### src/rtl/layer_sequencer.sv
// -----------------------------------------------------------------------------
// layer_sequencer
//
// Runs one input activation vector through NUM_LAYERS passes of a shared
// combinational mat_mul datapath, then picks the signed argmax of the final
// vector and presents the vector and its class on a valid/ready output.
//
// Each pass drives the current activation and layer index into mat_mul, opens
// the compute window by pulling mm_done low, waits SETTLE cycles plus the
// mat_mul result flag, and writes the result back as the next activation.
// The controller does no arithmetic; every value passes bit-exact.
//
// Ports
//   clk        clock
//   rst        synchronous active-high reset
//   in_valid   input vector valid
//   in_ready   controller accepts input (IDLE and not in reset)
//   in_vec     input activation vector, W words of N bits
//   mm_vec     activation driven to mat_mul (valid in RUN)
//   mm_layer   layer index to mat_mul and the weight/bias ROM (valid in RUN)
//   mm_done    0 = mat_mul compute window open; 1 re-arms mat_mul's flag
//   mm_flag    mat_mul result valid
//   mm_out     mat_mul result vector
//   out_valid  final result valid (DONE)
//   out_ready  downstream accepts the result
//   out_vec    final-layer activation vector
//   out_class  index of the largest signed element of out_vec (lowest on tie)
//   busy       high in every state except IDLE
// -----------------------------------------------------------------------------
module layer_sequencer #(
  parameter int N          = 32,
  parameter int W          = 6,
  parameter int NUM_LAYERS = 4,
  parameter int SETTLE     = 2
) (
  input  logic                 clk,
  input  logic                 rst,
  input  logic                 in_valid,
  output logic                 in_ready,
  input  logic [W-1:0][N-1:0]  in_vec,
  output logic [W-1:0][N-1:0]  mm_vec,
  output logic [1:0]           mm_layer,
  output logic                 mm_done,
  input  logic                 mm_flag,
  input  logic [W-1:0][N-1:0]  mm_out,
  output logic                 out_valid,
  input  logic                 out_ready,
  output logic [W-1:0][N-1:0]  out_vec,
  output logic [$clog2(W)-1:0] out_class,
  output logic                 busy
);

  localparam int CW = $clog2(W);
  // A SETTLE of 1 still needs a one-bit counter that simply sits at zero.
  localparam int SW = (SETTLE > 1) ? $clog2(SETTLE) : 1;

  localparam logic [SW-1:0] SETTLE_LAST = SW'(SETTLE - 1);
  localparam logic [1:0]    LAYER_LAST  = 2'(NUM_LAYERS - 1);
  localparam logic [CW-1:0] SCAN_LAST   = CW'(W - 1);

  typedef enum logic [2:0] {
    S_IDLE,
    S_RUN,
    S_NEXT,
    S_ARGMAX,
    S_DONE
  } state_t;

  state_t r_state;
  state_t w_state_nxt;

  // Datapath registers
  logic [W-1:0][N-1:0] r_buf;        // current activation
  logic [1:0]          r_layer;
  logic [SW-1:0]       r_settle;
  logic [CW-1:0]       r_scan;       // argmax element under inspection
  logic [N-1:0]        r_max;        // running maximum (signed)
  logic [CW-1:0]       r_max_idx;
  logic [W-1:0][N-1:0] r_out_vec;
  logic [CW-1:0]       r_out_class;

  logic          w_accept;
  logic          w_settled;
  logic          w_last_layer;
  logic          w_scan_last;
  logic [N-1:0]  w_elem;
  logic          w_take;
  logic [CW-1:0] w_win_idx;

  assign w_accept     = in_valid && in_ready;
  assign w_settled    = (r_settle == SETTLE_LAST);
  assign w_last_layer = (r_layer == LAYER_LAST);
  assign w_scan_last  = (r_scan == SCAN_LAST);

  // Argmax step: element 0 seeds the maximum; afterwards only a strictly
  // greater signed value replaces it, so ties keep the lowest index.
  assign w_elem    = r_buf[r_scan];
  assign w_take    = (r_scan == '0) || ($signed(w_elem) > $signed(r_max));
  assign w_win_idx = w_take ? r_scan : r_max_idx;

  assign out_vec   = r_out_vec;
  assign out_class = r_out_class;

  // ---------------------------------------------------------------------------
  // State register
  // ---------------------------------------------------------------------------
  // NOTE: clocked state uses non-blocking assignments so every register
  // samples the pre-edge values of the others, independent of block order.
  always_ff @(posedge clk) begin
    if (rst) begin
      r_state <= S_IDLE;
    end else begin
      r_state <= w_state_nxt;
    end
  end

  // ---------------------------------------------------------------------------
  // Next-state and Moore outputs
  // ---------------------------------------------------------------------------
  // NOTE: every signal driven here gets a default before the case statement;
  // a path that left one unassigned would infer a latch.
  always_comb begin
    w_state_nxt = r_state;
    in_ready    = 1'b0;
    mm_done     = 1'b1;
    mm_vec      = '0;
    mm_layer    = '0;
    out_valid   = 1'b0;
    busy        = 1'b1;

    unique case (r_state)
      S_IDLE: begin
        busy     = 1'b0;
        in_ready = !rst;
        if (in_valid && !rst) begin
          w_state_nxt = S_RUN;
        end
      end

      S_RUN: begin
        mm_done  = 1'b0;
        mm_vec   = r_buf;
        mm_layer = r_layer;
        // No timeout: a late flag simply stretches the window.
        if (w_settled && mm_flag) begin
          w_state_nxt = S_NEXT;
        end
      end

      // One cycle with mm_done high re-arms mat_mul's flag between passes.
      S_NEXT: begin
        w_state_nxt = w_last_layer ? S_ARGMAX : S_RUN;
      end

      S_ARGMAX: begin
        if (w_scan_last) begin
          w_state_nxt = S_DONE;
        end
      end

      S_DONE: begin
        out_valid = 1'b1;
        if (out_ready) begin
          w_state_nxt = S_IDLE;
        end
      end

      default: begin
        w_state_nxt = S_IDLE;
      end
    endcase
  end

  // ---------------------------------------------------------------------------
  // Datapath
  // ---------------------------------------------------------------------------
  // NOTE: the activation buffer is a handful of flops, not a RAM, so it is
  // reset along with everything else; an aborted vector leaves no trace.
  always_ff @(posedge clk) begin
    if (rst) begin
      r_buf       <= '0;
      r_layer     <= '0;
      r_settle    <= '0;
      r_scan      <= '0;
      r_max       <= '0;
      r_max_idx   <= '0;
      r_out_vec   <= '0;
      r_out_class <= '0;
    end else begin
      case (r_state)
        S_IDLE: begin
          if (w_accept) begin
            r_buf    <= in_vec;
            r_layer  <= '0;
            r_settle <= '0;
          end
        end

        S_RUN: begin
          // Saturate at the last settle count; the flag decides from there.
          if (!w_settled) begin
            r_settle <= r_settle + SW'(1);
          end
          if (w_settled && mm_flag) begin
            r_buf <= mm_out;
          end
        end

        S_NEXT: begin
          if (w_last_layer) begin
            r_scan <= '0;
          end else begin
            r_layer  <= r_layer + 2'd1;
            r_settle <= '0;
          end
        end

        S_ARGMAX: begin
          r_scan    <= r_scan + CW'(1);
          r_max_idx <= w_win_idx;
          if (w_take) begin
            r_max <= w_elem;
          end
          if (w_scan_last) begin
            r_out_vec   <= r_buf;
            r_out_class <= w_win_idx;
          end
        end

        default: begin
        end
      endcase
    end
  end

endmodule

### config.mk
export PLATFORM = asap7
export DESIGN_NAME = layer_sequencer
export DESIGN_NICKNAME = d
export VERILOG_FILES = /design/src/rtl/layer_sequencer.sv
export SDC_FILE = /design/constraint.sdc
export NUM_CORES = 1
export LEC_CHECK = 0
export ABC_AREA = 1
export BUFFER_PORTS_ARGS = -buffer_cell BUFx2_ASAP7_75t_R
export CAP_MARGIN = 40
export CORE_AREA = 1 1 27.6 27.8
export CORNER = TC
export DETAILED_ROUTE_END_ITERATION = 8
export DIE_AREA = 0 0 28.6 28.8
export GPL_ROUTABILITY_DRIVEN = 0
export MAX_ROUTING_LAYER = M5
export PLACE_DENSITY_LB_ADDON = 0.2
export SLEW_MARGIN = 30
export SYNTH_ARGS = -nofsm -noshare
export SYNTH_HDL_FRONTEND = slang
export SYNTH_SLANG_ARGS = --single-unit
### constraint.sdc
# times in ps, capacitances in fF
create_clock -name clk -period 920 [get_ports clk]
set_input_delay 184 -clock clk [delete_from_list [all_inputs] [get_ports clk]]
set_output_delay 184 -clock clk [all_outputs]
set_load 5 [all_outputs]
# ---- After elaboration in Yosys (flattened, before gate mapping)
# Cells that the tools add are included.
dict set report classes {
  n_reduce_logical 18
  muxes 27
  n_eq_ne 13
  n_addsub 3
  n_lt_le_gt_ge 2
}
# operator n
set ops {}
lappend ops {{2-to-1 mux 192 bit} 3}
lappend ops {{one-hot mux 192 bit (2 select lines)} 1}
lappend ops {{binary-select mux 32 bit (select 3 bit)} 1}
lappend ops {{> comparator 32 bit} 1}
lappend ops {{2-to-1 mux 32 bit} 1}
lappend ops {{2-to-1 mux 3 bit} 6}
lappend ops {{one-hot mux 3 bit (5 select lines)} 1}
lappend ops {{!= test 2 bit, second input constant} 7}
lappend ops {{AND reduction 3 bit} 3}
lappend ops {{2-to-1 mux 2 bit} 4}
lappend ops {{2-to-1 mux 1 bit} 7}
lappend ops {{== test 3 x 2 -> 1 bit, second input constant} 2}
lappend ops {{== test 3 bit, second input constant} 2}
lappend ops {{zero test 3 bit} 2}
lappend ops {{one-hot mux 3 bit (2 select lines)} 1}
lappend ops {{AND reduction 2 bit} 3}
lappend ops {{nonzero test 2 bit} 3}
lappend ops {{< comparator 3 x 4 -> 1 bit, second input constant} 1}
lappend ops {{one-hot mux 2 bit (2 select lines)} 1}
lappend ops {{AND reduction 4 bit} 1}
lappend ops {{adder 3 x 1 -> 3 bit, second input constant} 1}
lappend ops {{== test 3 x 1 -> 1 bit, second input constant} 1}
lappend ops {{logical AND 1 bit} 3}
lappend ops {{one-hot mux 1 bit (3 select lines)} 1}
lappend ops {{6 further kinds} 6}
dict set report word_totals {
  output_inout_bits 393
  inputBits 389
  regBits 431
}

# ---- Longest topological paths before layout
dict set report logic_depth {
  ltp_word 5
  ltp_mapped 20
  mapped_depth_nobuf 18
}

# ---- Least setup slack after synthesis
# Ideal clock, no wire load.
dict set report synth_path {
  kind {reg-to-reg}
  startpoint {reg r_scan[0]}
  endpoint {reg r_max_idx[1]}
  setup_ps 20.3
  n_path_buf 3
  path_slack_ps 428.3
  required_ps 899.7
  path_stages_with_launch 18
  arrival_time_ps 471.4
  path_cell_list {DFFHQNx1 -> BUFx3 -> NAND2x2 -> NOR2x2 -> BUFx3 -> AOI22x1 -> OAI21x1 -> XOR2x2 -> NOR2x1 -> NAND2x1 -> NOR2x1 -> NAND2x1 -> AOI21x1 -> OAI21x1 -> AOI21x1 -> BUFx6f -> AND2x4 -> NOR2x2}
}
dict set report synth_via {
  elab_chain_cells 5
}
# item line
set synth_rtl {}
lappend synth_rtl {{from (decl)} 76} ;# logic [CW-1:0] r_scan;
lappend synth_rtl {{from (signal assigned)} 219} ;# r_scan <= r_scan + CW'(1);
lappend synth_rtl {{binary-select mux 32 bit (select 3 bit)} 97} ;# assign w_elem = r_buf[r_scan];
lappend synth_rtl {{2-to-1 mux 32 bit (not written as such)} 97}
lappend synth_rtl {{> comparator 32 bit} 98} ;# assign w_take = (r_scan == '0) || ($signed(w_elem) > $signed(r_max));
lappend synth_rtl {{logical OR 1 bit (*)} 98}
lappend synth_rtl {{2-to-1 mux 3 bit (*)} 99} ;# assign w_win_idx = w_take ? r_scan : r_max_idx;
lappend synth_rtl {{to (signal assigned)} 220} ;# r_max_idx <= w_win_idx;
lappend synth_rtl {{to (decl)} 78} ;# logic [CW-1:0] r_max_idx;
# Every way passes the cells marked *; elsewhere a longest branch is shown, timed or not. The select of a mux whose other input is x is not followed.
# A chain may end at the register's enable or synchronous reset.

# ---- Worst setup path after layout
dict set report layout_path {
  startpoint {reg r_scan[1]}
  endpoint {reg r_max[19]}
}
dict set report layout_via {
  elab_chain_cells 5
}
# item line
set layout_rtl {}
lappend layout_rtl {{binary-select mux 32 bit (select 3 bit)} 97}
lappend layout_rtl {{2-to-1 mux 32 bit (not written as such)} 97}
lappend layout_rtl {{> comparator 32 bit} 98}
lappend layout_rtl {{logical OR 1 bit} 98}
lappend layout_rtl {{AND reduction 2 bit (no line)} n/a}
lappend layout_rtl {{to (signal assigned)} 222} ;# r_max <= w_elem;
lappend layout_rtl {{to (decl)} 77} ;# logic [N-1:0] r_max;
# Parallel ways exist; a longest one is shown, timed or not. The select of a mux whose other input is x is not followed.

==> metrics.md <==
| Metric | Value |
|---|---|
| Most frequent cell on the critical path | `NAND2x1` |
| Clock Tree Root | `BUFx8` |
| Maximum VDD drop | `2930 uV` |
| Synth-to-Final Area Change | `17.4%` |
| IO buf count | `781` |
| Setup TNS | `0 ps` |
| Synth Area per Inst | `0.118 um^2` |
| M3 WL post-DR | `5210 um` |
| Initial detailed-routing violation count | `919` |
| Full die area | `824 um^2` |
| Area of the multi-input gates | `206 um^2` |
| DR pass1 iterations | `4` |
| Cts hold-fix bufs | `0` |
| Post-CTS sizing | `0` |
| Worst setup SP type | `flop` |
| Hold crit path type | `flop to flop` |
| Worst setup path category | `flop to flop` |
| Post-Route WL | `11,200 um` |
| Crit end category | `flop` |
| Mapped Area | `371 um^2` |
| Sequential share of power | `31.5%` |
| Outcome | `complete, no violations` |
| Synth Flop Type | `DFFHQNx1` |
| DRC | `0` |
| Postcts setup bufs | `0` |
| Synth warn | `1` |
| Clock Tree Buf Depth | `3` |
| Sw power | `0.00110 W` |
| Power density cells | `5890 nW/um^2` |
| FF+latch area | `126 um^2` |
| Final worst-path cycle share | `79.2%` |
| CP required | `999 ps` |
| Vias in the first global route | `25.9k` |
| Total GRT Usage | `20.3%` |
| Clock power share | `16.5%` |
| WHS Path Cells | `3` |
| Num ports | `782` |
| Routed vias | `29.9k` |
| Design Power | `0.00257 W` |
| Max-slew violations | `0` |
| Die H | `28.8 um` |
| Core area | `703 um^2` |
| Starting Density | `52.8%` |
| CP Max Fanout | `36` |
| Worst path max stage delay | `108 ps` |
| Clk sinks | `431` |
| Sequential fraction of the synthesis area | `33.9%` |
| Wl on M2 | `4160 um` |
| Post-synth ARST share | `0%` |
| Slew HR | `11.7%` |
| Clock Latency Late Sink | `101 ps` |
| H-tree Lvls | `1` |
| Detailed placer's ending HPWL | `8670 um` |
| Least-Margin Pin Slew | `283 ps` |
| GRT overflow | `0` |
| Most frequent cells in the layout | `785 x BUFx2, 485 x INVx1, 428 x DFFHQNx1` |
| Slowest CP cell | `DFFHQNx3` |
| Cell depth of the worst flop-to-flop path | `17` |
| Worst Clk Skew | `12.0 ps` |
| N_diodes | `0` |
| #FFs+latches synth | `431` |
| Mapped Cells | `3,152` |
| Cell-by-cell trace of the critical path | `INVx3 -> NOR2x2 -> NAND2x1 -> OAI22x1 -> INVx1 -> NAND2x1 -> XOR2x2 -> NAND2x1 -> NOR2x1 -> NAND2x1 -> NOR2x1 -> AOI21x1 -> OAI21x1 -> AOI21x1 -> BUFx6f -> OAI21x1 -> NOR2x2` |
| Arrival time worst endpoint | `808 ps` |
| Share of layout cells above drive strength 1 | `51.3%` |
| TritonCTS clock tree | `built` |
| Clock transition at the registers of the reported paths | `18 ps` |
| Largest net degree at the start of global routing | `210` |
| Max-cap viol count | `0` |
| Die span in x | `28.6 um` |
| NumNets Final | `4,153` |
| Leak Pwr | `455 nW` |
| Fillcell total | `3,981` |
| Cts bufs inserted | `25` |
| Comb power frac | `52.0%` |
| Most common cell after layout, fill and taps aside | `BUFx2` |
| Number of distinct library cells after synthesis | `31` |
| Final min period | `728 ps` |
| Vias per cell | `7.42` |
| Global-route wire length before repair | `15,900 um` |
| Switching share of power | `42.7%` |
| Num rows | `98` |
| RSZ-0062 raised after global routing | `false` |
| Int Pwr | `0.00147 W` |
| Post-DRT Antenna Nets | `0` |
| WL/cell | `2.78 um` |
| F_max | `1370 MHz` |
| M4 WL | `1260 um` |
| Syn Nets | `3,541` |
| Final Setup Violations | `0` |
| Final hold vios | `0` |
==> cell families (layout without fill, tap and decap cells) <==
family                 after synthesis  in the layout  share of synthesized area (%)
flip-flops                         431            431                           33.9
buffers and inverters              730           1359                           10.7
AO/OA/AOI/OAI                     1058           1058                           31.9
AND/OR/NAND/NOR                    904            904                           22.2
XOR/XNOR                            29             29                           1.25
==> final cells by class <==
| class | instances | area share (%) |
|---|---|---|
| Multi-Input combinational cell | 1991 | 47.2 |
| Sequential cell | 431 | 28.9 |
| Timing Repair Buffer | 824 | 14.9 |
| Inverter | 491 | 4.97 |
| Clock buffer | 35 | 2.13 |
| Tap cell | 246 | 1.65 |
| Clock inverter | 9 | 0.244 |
==> flip-flops by register name, summed over array words and instances (netlist names) <==
signal     flops
r_buf        192
out_vec      192
r_settle       1
r_state        3
r_scan         3
r_max_idx      3
r_max         32
out_class      3
r_layer        2
==> routing by layer <==
metal / share of wire (%) / track usage [%] / vias up
M1: - / - / 11294
M2: 37 / 35.9 / 15889
M3: 46 / 30.6 / 2158
M4: 11 / 5.59 / 524
M5: 5.2 / 4.28 / 0
M6: 0 / - / 0
M7: 0 / - / -
==> synth_stat cells, drive strengths merged, types with 16 or more instances <==
cell type	count	area share [%]
AOI21	304	9.6
INV	491	5.8
DFFHQN	431	34
AO21	16	0.38
OAI21	102	3.2
XOR2	29	1.3
OA211	196	6.2
OAI22	18	0.71
NOR2	116	3.0
BUF	239	4.9
AOI22	18	0.71
AND2	417	10
OA21	397	11
NAND2	340	8.0
==> metrics by stage <==
stage          hold WS, ps  util [%]  area, um^2  setup WS [ps]  instances
5_1_grt               67.6      62.0         436            175       4027
4_1_cts               64.1      61.5         433            212       4019
6_report              64.3      62.0         436            192       4027
2_1_floorplan         61.6         -         371            428       3152
3_5_place_dp          64.1      60.1         422            214       3975
3_3_place_gp          63.6      59.9         421            189       3970
==> worst paths after layout <==
| kind | from | to | slack, ps |
|---|---|---|---|
| max | r_scan[1]$_SDFFE_PP0P_ | r_max[19]$_SDFFE_PP0P_ | 192 |
| min | r_max_idx[2]$_SDFFE_PP0P_ | r_max_idx[2]$_SDFFE_PP0P_ | 64 |
| min reg2reg | r_max_idx[2]$_SDFFE_PP0P_ | r_max_idx[2]$_SDFFE_PP0P_ | 64 |
| max reg2reg | r_scan[1]$_SDFFE_PP0P_ | r_max[19]$_SDFFE_PP0P_ | 192 |
==> critical path, delay by kind of cell, from the launching register on <==
family	cells	cell delay, ps
AOI/OAI and AO/OA	5	161
xor gates and xnor gates	1	35
buffers and inverters	3	148
DFF	1	108
and+or+nand+nor	8	225
==> power groups by stage <==
| stage | sequential (W) | clock (W) | combinational, W |
|---|---|---|---|
| 6_report | 0.000808 | 0.000424 | 0.00134 |
| 5_1_grt | 0.000810 | 0.000439 | 0.00139 |
| 4_1_cts | 0.000807 | 0.000424 | 0.00131 |
| 3_5_place_dp | 0.000827 | 0 | 0.00131 |
| 3_3_place_gp | 0.000828 | 0 | 0.00129 |
| 2_1_floorplan | 0.000802 | 0 | 0.00111 |
Note: power is estimated with default switching activity, not from simulation.
